[src/rtl/spram_wb_arbiter_if.sv]
// Wishbone classic two-port bundle for spram_wb_arbiter.
// Port 0 is instruction fetch, port 1 is data. Request on port i is s_cyc[i] & s_stb[i].
// The master modport drives requests. The slave modport (the arbiter) returns ack and read data.
interface spram_wb_arbiter_if;
    logic [1:0]  s_cyc;
    logic [1:0]  s_stb;
    logic [1:0]  s_we;
    logic [3:0]  s_sel0;
    logic [3:0]  s_sel1;
    logic [31:0] s_adr0;
    logic [31:0] s_adr1;
    logic [31:0] s_dat0_i;
    logic [31:0] s_dat1_i;
    logic [31:0] s_dat0_o;
    logic [31:0] s_dat1_o;
    logic [1:0]  s_ack;

    modport master (
        output s_cyc, s_stb, s_we, s_sel0, s_sel1, s_adr0, s_adr1, s_dat0_i, s_dat1_i,
        input  s_dat0_o, s_dat1_o, s_ack
    );

    modport slave (
        input  s_cyc, s_stb, s_we, s_sel0, s_sel1, s_adr0, s_adr1, s_dat0_i, s_dat1_i,
        output s_dat0_o, s_dat1_o, s_ack
    );
endinterface

[src/rtl/spram_wb_arbiter.sv]
// spram_wb_arbiter: shares one single-port 32-bit RAM (1-cycle read latency, byte write
// enables) between two Wishbone classic slave ports. Only one access is in flight at a time.
// Every transaction takes exactly three cycles:
//   IDLE   : the request is sampled and the winner's address, data, sel and we are captured
//   ACCESS : the RAM pins are driven (ram_ce high, ram_we = sel on writes)
//   ACK    : ack and read data are returned to the winner, and then the FSM goes back to IDLE
//
// Arbitration is round-robin by default. The 'last' register remembers the last winner, and
// a tie is granted to the other port. Reset sets last to 1, so port 0 wins the first tie.
// Define SPRAM_ARB_FIXED_PRIO_EN to use fixed priority instead. Port 0 then always wins a
// tie and the round-robin state does not exist. Ports and latency are the same in both modes.
//
// Address bits above addr_width+1 are ignored, so the RAM aliases through the byte address
// space. Byte-lane bits adr[1:0] are also ignored.
module spram_wb_arbiter #(
    parameter int size       = 32'sh80,
    parameter int addr_width = $clog2(size) - 32'sd2
) (
    input  logic                  clk,
    input  logic                  rst,
    spram_wb_arbiter_if.slave     wb,
    output logic [addr_width-1:0] ram_addr,
    output logic                  ram_ce,
    output logic [3:0]            ram_we,
    output logic [31:0]           ram_d,
    input  logic [31:0]           ram_q
);

    typedef enum logic [1:0] {
        ST_IDLE   = 2'd0,
        ST_ACCESS = 2'd1,
        ST_ACK    = 2'd2
    } state_t;

    // Byte write enables: the sel lanes on a write, and nothing on a read.
    function automatic logic [3:0] byte_we(input logic we, input logic [3:0] sel);
        byte_we = {4{we}} & sel;
    endfunction

    state_t                state_r;
    state_t                state_next_s;
    logic [1:0]            req_s;
    logic                  take_s;
    logic                  grant_s;
    logic                  grant_r;
    logic                  we_s;
    logic                  we_r;
    logic [3:0]            sel_s;
    logic [31:0]           dat_s;
    logic [addr_width-1:0] word_s;
    logic                  unused_adr_s;

`ifndef SPRAM_ARB_FIXED_PRIO_EN
    logic                  last_r;
`endif

    // Per-port request qualification, and the decision to start a transaction.
    always_comb begin
        req_s  = wb.s_cyc & wb.s_stb;
        take_s = 1'b0;
        if (state_r == ST_IDLE) begin
            take_s = |req_s;
        end else begin
            take_s = 1'b0;
        end
    end

    // Arbitration: a single requester wins; on a tie, use the configured policy.
    always_comb begin
        grant_s = 1'b0;
        case (req_s)
            2'b01:   grant_s = 1'b0;
            2'b10:   grant_s = 1'b1;
`ifdef SPRAM_ARB_FIXED_PRIO_EN
            2'b11:   grant_s = 1'b0;
`else
            2'b11:   grant_s = ~last_r;
`endif
            default: grant_s = 1'b0;
        endcase
    end

    // Select the winning port's request fields. The word index is taken from adr[addr_width+1:2].
    always_comb begin
        we_s   = 1'b0;
        sel_s  = 4'h0;
        dat_s  = 32'h0;
        word_s = {addr_width{1'b0}};
        if (grant_s) begin
            we_s   = wb.s_we[1];
            sel_s  = wb.s_sel1;
            dat_s  = wb.s_dat1_i;
            word_s = wb.s_adr1[addr_width+1:2];
        end else begin
            we_s   = wb.s_we[0];
            sel_s  = wb.s_sel0;
            dat_s  = wb.s_dat0_i;
            word_s = wb.s_adr0[addr_width+1:2];
        end
    end

    // Gather the address bits that are ignored by design (aliasing and byte lanes).
    always_comb begin
        unused_adr_s = ^{wb.s_adr0[31:addr_width+2], wb.s_adr0[1:0],
                         wb.s_adr1[31:addr_width+2], wb.s_adr1[1:0]};
    end

    // FSM next state: IDLE waits for a request; ACCESS and ACK each last one cycle.
    always_comb begin
        state_next_s = state_r;
        case (state_r)
            ST_IDLE: begin
                if (take_s) begin
                    state_next_s = ST_ACCESS;
                end else begin
                    state_next_s = ST_IDLE;
                end
            end
            ST_ACCESS: state_next_s = ST_ACK;
            ST_ACK:    state_next_s = ST_IDLE;
            default:   state_next_s = ST_IDLE;
        endcase
    end

    // FSM state register. A reset in any state abandons the transaction in flight.
    always_ff @(posedge clk) begin
        if (rst) begin
            state_r <= ST_IDLE;
        end else begin
            state_r <= state_next_s;
        end
    end

`ifndef SPRAM_ARB_FIXED_PRIO_EN
    // Round-robin memory: record the winner of every grant.
    always_ff @(posedge clk) begin
        if (rst) begin
            last_r <= 1'b1;
        end else if (take_s) begin
            last_r <= grant_s;
        end else begin
            last_r <= last_r;
        end
    end
`endif

    // Transaction registers used in the ACK cycle: the owner and the direction.
    always_ff @(posedge clk) begin
        if (rst) begin
            grant_r <= 1'b0;
            we_r    <= 1'b0;
        end else if (take_s) begin
            grant_r <= grant_s;
            we_r    <= we_s;
        end else begin
            grant_r <= grant_r;
            we_r    <= we_r;
        end
    end

    // RAM pin registers: loaded at the IDLE->ACCESS edge, so they are active only during ACCESS.
    always_ff @(posedge clk) begin
        if (rst) begin
            ram_ce   <= 1'b0;
            ram_we   <= 4'h0;
            ram_addr <= {addr_width{1'b0}};
            ram_d    <= 32'h0;
        end else if (take_s) begin
            ram_ce   <= 1'b1;
            ram_we   <= byte_we(we_s, sel_s);
            ram_addr <= word_s;
            ram_d    <= dat_s;
        end else begin
            ram_ce   <= 1'b0;
            ram_we   <= 4'h0;
            ram_addr <= {addr_width{1'b0}};
            ram_d    <= 32'h0;
        end
    end

    // Response: during ACK, ack follows the owner's live cyc (a dropped cycle gets no ack).
    // Read data comes straight from ram_q, which is valid only in this cycle. Writes return zero.
    always_comb begin
        wb.s_ack    = 2'b00;
        wb.s_dat0_o = 32'h0;
        wb.s_dat1_o = 32'h0;
        if (state_r == ST_ACK) begin
            if (grant_r) begin
                wb.s_ack[1] = wb.s_cyc[1];
                if (!we_r) begin
                    wb.s_dat1_o = ram_q;
                end else begin
                    wb.s_dat1_o = 32'h0;
                end
            end else begin
                wb.s_ack[0] = wb.s_cyc[0];
                if (!we_r) begin
                    wb.s_dat0_o = ram_q;
                end else begin
                    wb.s_dat0_o = 32'h0;
                end
            end
        end else begin
            wb.s_ack = 2'b00;
        end
    end

endmodule

[src/flat_wrapper.sv]
// flat-port wrapper written by rule: the top's interface ports become plain ports
module spram_wb_arbiter_flat 
#(
    parameter int size       = 32'sh80,
    parameter int addr_width = $clog2(size) - 32'sd2
)
  (clk, rst, ram_addr, ram_ce, ram_we, ram_d, ram_q, wb_s_cyc, wb_s_stb, wb_s_we, wb_s_sel0, wb_s_sel1, wb_s_adr0, wb_s_adr1, wb_s_dat0_i, wb_s_dat1_i, wb_s_dat0_o, wb_s_dat1_o, wb_s_ack);
  spram_wb_arbiter_if wb_i ();
  input  logic clk;
  input  logic rst;
  output logic [addr_width-1:0] ram_addr;
  output logic ram_ce;
  output logic [3:0] ram_we;
  output logic [31:0] ram_d;
  input  logic [31:0] ram_q;
  input wire logic [$bits(wb_i.s_cyc)-1:0] wb_s_cyc;
  input wire logic [$bits(wb_i.s_stb)-1:0] wb_s_stb;
  input wire logic [$bits(wb_i.s_we)-1:0] wb_s_we;
  input wire logic [$bits(wb_i.s_sel0)-1:0] wb_s_sel0;
  input wire logic [$bits(wb_i.s_sel1)-1:0] wb_s_sel1;
  input wire logic [$bits(wb_i.s_adr0)-1:0] wb_s_adr0;
  input wire logic [$bits(wb_i.s_adr1)-1:0] wb_s_adr1;
  input wire logic [$bits(wb_i.s_dat0_i)-1:0] wb_s_dat0_i;
  input wire logic [$bits(wb_i.s_dat1_i)-1:0] wb_s_dat1_i;
  output wire logic [$bits(wb_i.s_dat0_o)-1:0] wb_s_dat0_o;
  output wire logic [$bits(wb_i.s_dat1_o)-1:0] wb_s_dat1_o;
  output wire logic [$bits(wb_i.s_ack)-1:0] wb_s_ack;
  assign wb_i.s_cyc = wb_s_cyc;
  assign wb_i.s_stb = wb_s_stb;
  assign wb_i.s_we = wb_s_we;
  assign wb_i.s_sel0 = wb_s_sel0;
  assign wb_i.s_sel1 = wb_s_sel1;
  assign wb_i.s_adr0 = wb_s_adr0;
  assign wb_i.s_adr1 = wb_s_adr1;
  assign wb_i.s_dat0_i = wb_s_dat0_i;
  assign wb_i.s_dat1_i = wb_s_dat1_i;
  assign wb_s_dat0_o = wb_i.s_dat0_o;
  assign wb_s_dat1_o = wb_i.s_dat1_o;
  assign wb_s_ack = wb_i.s_ack;
  spram_wb_arbiter #(.size(size), .addr_width(addr_width)) u_core (.clk(clk), .rst(rst), .wb(wb_i), .ram_addr(ram_addr), .ram_ce(ram_ce), .ram_we(ram_we), .ram_d(ram_d), .ram_q(ram_q));
endmodule
[config.mk]
export PLATFORM = asap7
export DESIGN_NAME = spram_wb_arbiter_flat
export DESIGN_NICKNAME = d
export VERILOG_FILES = /design/src/rtl/spram_wb_arbiter_if.sv /design/src/rtl/spram_wb_arbiter.sv /design/src/flat_wrapper.sv
export SDC_FILE = /design/constraint.sdc
export NUM_CORES = 1
export LEC_CHECK = 0
export BUFFER_PORTS_ARGS = -buffer_cell BUFx4_ASAP7_75t_R
export CAP_MARGIN = 10
export CORE_MARGIN = 3
export CORE_UTILIZATION = 37
export CORNER = WC
export CTS_CLUSTER_SIZE = 8
export DETAILED_ROUTE_END_ITERATION = 8
export GPL_TIMING_DRIVEN = 0
export PLACE_DENSITY_LB_ADDON = 0.08
export REMOVE_ABC_BUFFERS = 1
export SLEW_MARGIN = 20
export SYNTH_ARGS = -nofsm -noshare
export SYNTH_HDL_FRONTEND = slang
export SYNTH_SLANG_ARGS = --single-unit
[constraint.sdc]
# times in ps, capacitances in fF
create_clock -name clk -period 390 [get_ports clk]
set_input_delay 58.5 -clock clk [delete_from_list [all_inputs] [get_ports clk]]
set_output_delay 58.5 -clock clk [all_outputs]
set_load 1 [all_outputs]
Word-level counts from Yosys, hierarchy flattened. Index checks and enable logic that the tools add are counted.

$add $sub $neg: 0. Multiply operators: 0. Divide/modulo/power cells: 0. Order comparisons: 0. Equal/unequal tests: 4. Shift-type cells: 0. Multiplexer cells: 17. Bitwise logic cells: 4. Reductions and logical operators: 3.

Operator list (count): 2-to-1 mux 32 bit (6); equality test 2 bit, second input constant (3); 2-to-1 mux 1 bit (6); 2-to-1 mux 5 bit (1); bitwise AND 4 bit (1); 2-to-1 mux 4 bit (1); one-hot mux 2 bit (2 select lines) (1); OR reduction 2 bit (2); bitwise AND 2 bit (1); equality test 2 x 1 -> 1 bit, second input constant (1); logical NOT 2 bit (1); 2-to-1 mux 2 bit (1); NOT 1 bit (2); one-hot mux 1 bit (2 select lines) (1).

Flip-flop bits (word level): 47. Bits in latches: 0. Bits in writable memories: 0. Memory bits (read-only): 0. Bits of input ports: 176. Output and inout port bits: 108. Logic and storage cells: 36. Memories kept: 0.

Logic depth before layout (Yosys ltp).
Depth after elaboration: 5. Depth in mapped cells: 7. Gate-level depth less buffers: 4.

Least setup slack after synthesis. Ideal clock, no wire load.

Kind: flip-flop to output port. Start: register u_core.state_r[1]. End: output wb_s_dat0_o[10]. Arrival time: 267.4 ps. Data required time: 331.5 ps. Setup slack: 64.1 ps. Stages on the path, launching flop included: 5. Path buffers: 1. Path through: DFFHQNx1 > INVx1 > AND3x1 > BUFx2 > AND3x1.

Longest elaborated chain between the ends: 2.

Ends and longest elaborated chain: start, declared (RTL line spram_wb_arbiter.sv:40) `state_t state_r;`; start signal, assigned (RTL line spram_wb_arbiter.sv:130) `state_r <= state_next_s;`; equality test 2 bit (RTL line spram_wb_arbiter.sv:187) `if (state_r == ST_ACK) begin`; 2-to-1 mux 32 bit (RTL line spram_wb_arbiter.sv:187); end, declared (RTL line flat_wrapper.sv:25) `output wire logic [$bits(wb_i.s_dat0_o)-1:0] wb_s_dat0_o;`.

Every way passes these cells.

Worst setup path after layout.
Start: register u_core.grant_r. End: output wb_s_dat1_o[23].

Longest elaborated chain between the ends: 2.

Ends and longest elaborated chain: start, declared (RTL line spram_wb_arbiter.sv:45) `logic grant_r;`; start signal, assigned (RTL line spram_wb_arbiter.sv:153) `grant_r <= grant_s;`; start signal, assigned (RTL line spram_wb_arbiter.sv:156) `grant_r <= grant_r;`; 2-to-1 mux 32 bit (RTL line spram_wb_arbiter.sv:188) `if (grant_r) begin`; 2-to-1 mux 32 bit (RTL line spram_wb_arbiter.sv:187); end, declared (RTL line flat_wrapper.sv:26) `output wire logic [$bits(wb_i.s_dat1_o)-1:0] wb_s_dat1_o;`.

Every way passes these cells.

==> flow_summary.yaml <==
run_status:
  status: "complete, but fails checks"
  violations: "setup timing"
timing:
  timing.fmax_mhz: 2288
  final_max_slew_viol_count: 0
  fin_crit_sh_pct: 112.1
  finalHoldViolations: 0
  skew_ps: 9.785
  fin_crit_ps: 437.1
  layout_setup_ws_ps: -47.07
  setup-tns-final_ps: -2597
  setup_violations: 65
  tightest_slew_ps: 105.2
  relSlewSlack_pct: 67.12
  rsz0062_at_grt: "yes"
power_and_ir_drop:
  power_density_nw_per_um2: 3911
  seq_power_share_pct: 51.4
  clkPwrFrac_pct: 19.2
  leakage_uw: 1.166
  combPwrFrac_pct: 29.4
  switching_share_pct: 24.40
  p_sw_uw: 58.34
  peakVddDrop_mv: 1.682
  intPower_uw: 179.6
clocking:
  htree_levels: 2
  cts_buffer_depth: 2
  root_buffer: "BUFx2"
  cts_inserted_buffers: 5
  clkSinkCount: 47
  cts.clk_slew.worst_paths_ps: 63
  cts_tree: "built"
  clkLatencyLatePin_ps: 81
routing:
  wl_m3_um: 488
  avgViaCountPerCell: 6.082
  drt_wl_total_um: 1540
  first_pass_iters: 4
  drt_iter0_drc: 73
  wl_m4_um: 415
  via_count: 3400
  wl_m2_um: 370
  wl_per_cell_um: 2.755
  drc: 0
  ant_nets: 0
global_route:
  grt_max_degree: 39
  grt_first_pass_wirelength_um: 2131
  grtUsageTotal_pct: 7.433
  grt_pass1_vias: 3383
  grt_overflow: 0
finish:
  n_antenna_cell: 0
  final_cell_area_sq_um: 61.13
  final_nets: 667
  area_delta_synth_final_pct: 85.69
  drive_above_1_share_pct: 64.15
  stdcell_count: 559
  nFillCells: 444
  final_core_util_pct: 70.88
setup_path:
  r2r_start: "u_core.state_r[0]"
  crit_required_ps: 332
  cp_cell_sequence: "INVx2 > AND3x4 > BUFx6f > BUFx12f > AND3x1 > BUFx4f"
  critPathKind: "reg -> out"
  crit_path_end_kind: "output port"
  critPathLaunchType: "register"
  crit_arrival_ps: 379
  cp_max_fo: 9
  cp_slowest_stage_delay_ps: 103
  slowest_stage: "DFFHQNx1"
  critPathBufInv: 4
  cp-startpoint: "u_core.grant_r"
  crit_family: "buffers and inverters"
worst_hold_path:
  hold_path.class: "in -> reg"
  min-delay-start: "wb_s_dat1_i[25]"
logic_synthesis:
  avgSynthCellArea_sq_um: 0.1296
  synth.yosys.seq_area_share_pct: 41.63
  netlist_area_sq_um: 32.92
  yosysMostFrequentCell: "AND3x1"
  yosysWarnings: 1
  synth_cell_type_count: 20
  synth_top_area_share_pct: 41.63
  synthCells: 254
  synth_ff_type: "DFFHQNx1"
  async_reset_ff_share_pct: 0
  synth.area.top_cells: "DFFHQNx1 (42%), AND3x1 (18%), AO22x2 (14%), INVx1 (6.5%), BUFx12f (3.2%)"
  synth_area_leader_cell: "DFFHQNx1"
  ys_top_cells_by_count: "AND3x1 (68), INVx1 (49), DFFHQNx1 (47), AO22x2 (31), BUFx2 (13)"
  ys_ff_latch: 47
die:
  die_w_um: 15.43
  die_h_um: 15.43
  core_sq_um: 86.26
  fp.dieArea_sq_um: 238.1
  pin_count: 284
  start_util_pct: 38.17
  fp-row-count: 34
placed_design:
  dp_cells: 537
  numPortBuffers: 229
  place_area_sq_um: 57.04
  dp_hpwl_um: 1333
  gp_congestion: 0.5532
run:
  maxCapViolCount: 0
==> registers in the layout, summed over array words and instances, names as in the netlist <==
register,flops
u_core.last_r,1
u_core.ram_ce,1
u_core.we_r,1
u_core.ram_d,32
u_core.ram_addr,5
u_core.grant_r,1
u_core.state_r,2
u_core.ram_we,4
==> per-layer routing <==
metal  global-route usage (%)  vias to the layer above
M5                      7.897                        6
M3                      9.848                      330
M4                      10.36                      124
M2                      10.31                     1614
M1                          -                     1326
M6                          0                        0
M7                          0                        -
==> layout make-up <==
| type | count | area [sq um] | share of cell area [%] |
|---|---|---|---|
| clock buffer | 6 | 0.4374 | 0.7155 |
| clock inverter | 1 | 0.07290 | 0.1192 |
| inverter | 49 | 2.172 | 3.554 |
| multi-input combinational | 136 | 14.78 | 24.18 |
| sequential | 47 | 13.73 | 22.47 |
| tap | 68 | 1.983 | 3.244 |
| timing repair buffer | 252 | 27.95 | 45.72 |
==> placed cells by master, fill, tap and decap left out, drive strengths merged <==
master,count
AOI21,1
DFFHQN,47
AND3,68
INV,50
AO21,2
AO22,38
OA31,1
NOR2,2
OA211,1
OAI21,1
OA21,5
AND2,13
BUF,258
AND4,3
NAND2,1
==> logic make-up after synthesis <==
logic type             synth area share (%)
buffers and inverters                 14.44
AOI/OAI and AO/OA                     20.33
and+or+nand+nor                       23.60
DFF                                   41.63
==> path summary, 6_finish.rpt <==
path | endpoint | slack, ps | cells after the start
setup / recovery | wb_s_dat1_o[23] | -47 | 6
hold / removal | u_core.ram_d[25] | 8 | 2
setup reg to reg | u_core.ram_d[16] | 18 | 4
hold reg to reg | u_core.last_r | 102 | 1
==> power by group through the flow <==
stage	Clock [uW]	Combinational [uW]	Sequential, uW
final	46.0	70.2	123
after global routing	49.7	73.5	123
after detailed placement	0	66.5	128
after global placement	0	60.5	130
after floorplan	0	18.6	130
after CTS	47.3	71.0	123
==> through the flow <==
| stage | total power [uW] | hold WS (ps) | setup slack, ps |
|---|---|---|---|
| floorplan | 148.4 | 69.22 | -77.57 |
| global placement | 190.9 | 98.67 | -166.7 |
| detailed placement | 194.4 | 99.28 | -24.75 |
| CTS | 241.3 | 5.531 | -57.47 |
| global route | 246.7 | 1.364 | -65.37 |
| finish | 239.1 | 7.539 | -47.07 |
==> repair_timing <==
action                     CTS  global route
setup buffers               11             2
hold buffers                 0             0
gates cloned                 2             1
pin swaps                   43            19
gates resized for setup     78            12
setup endpoints to repair   66            66
No activity file was read; power rests on OpenSTA's default activity.
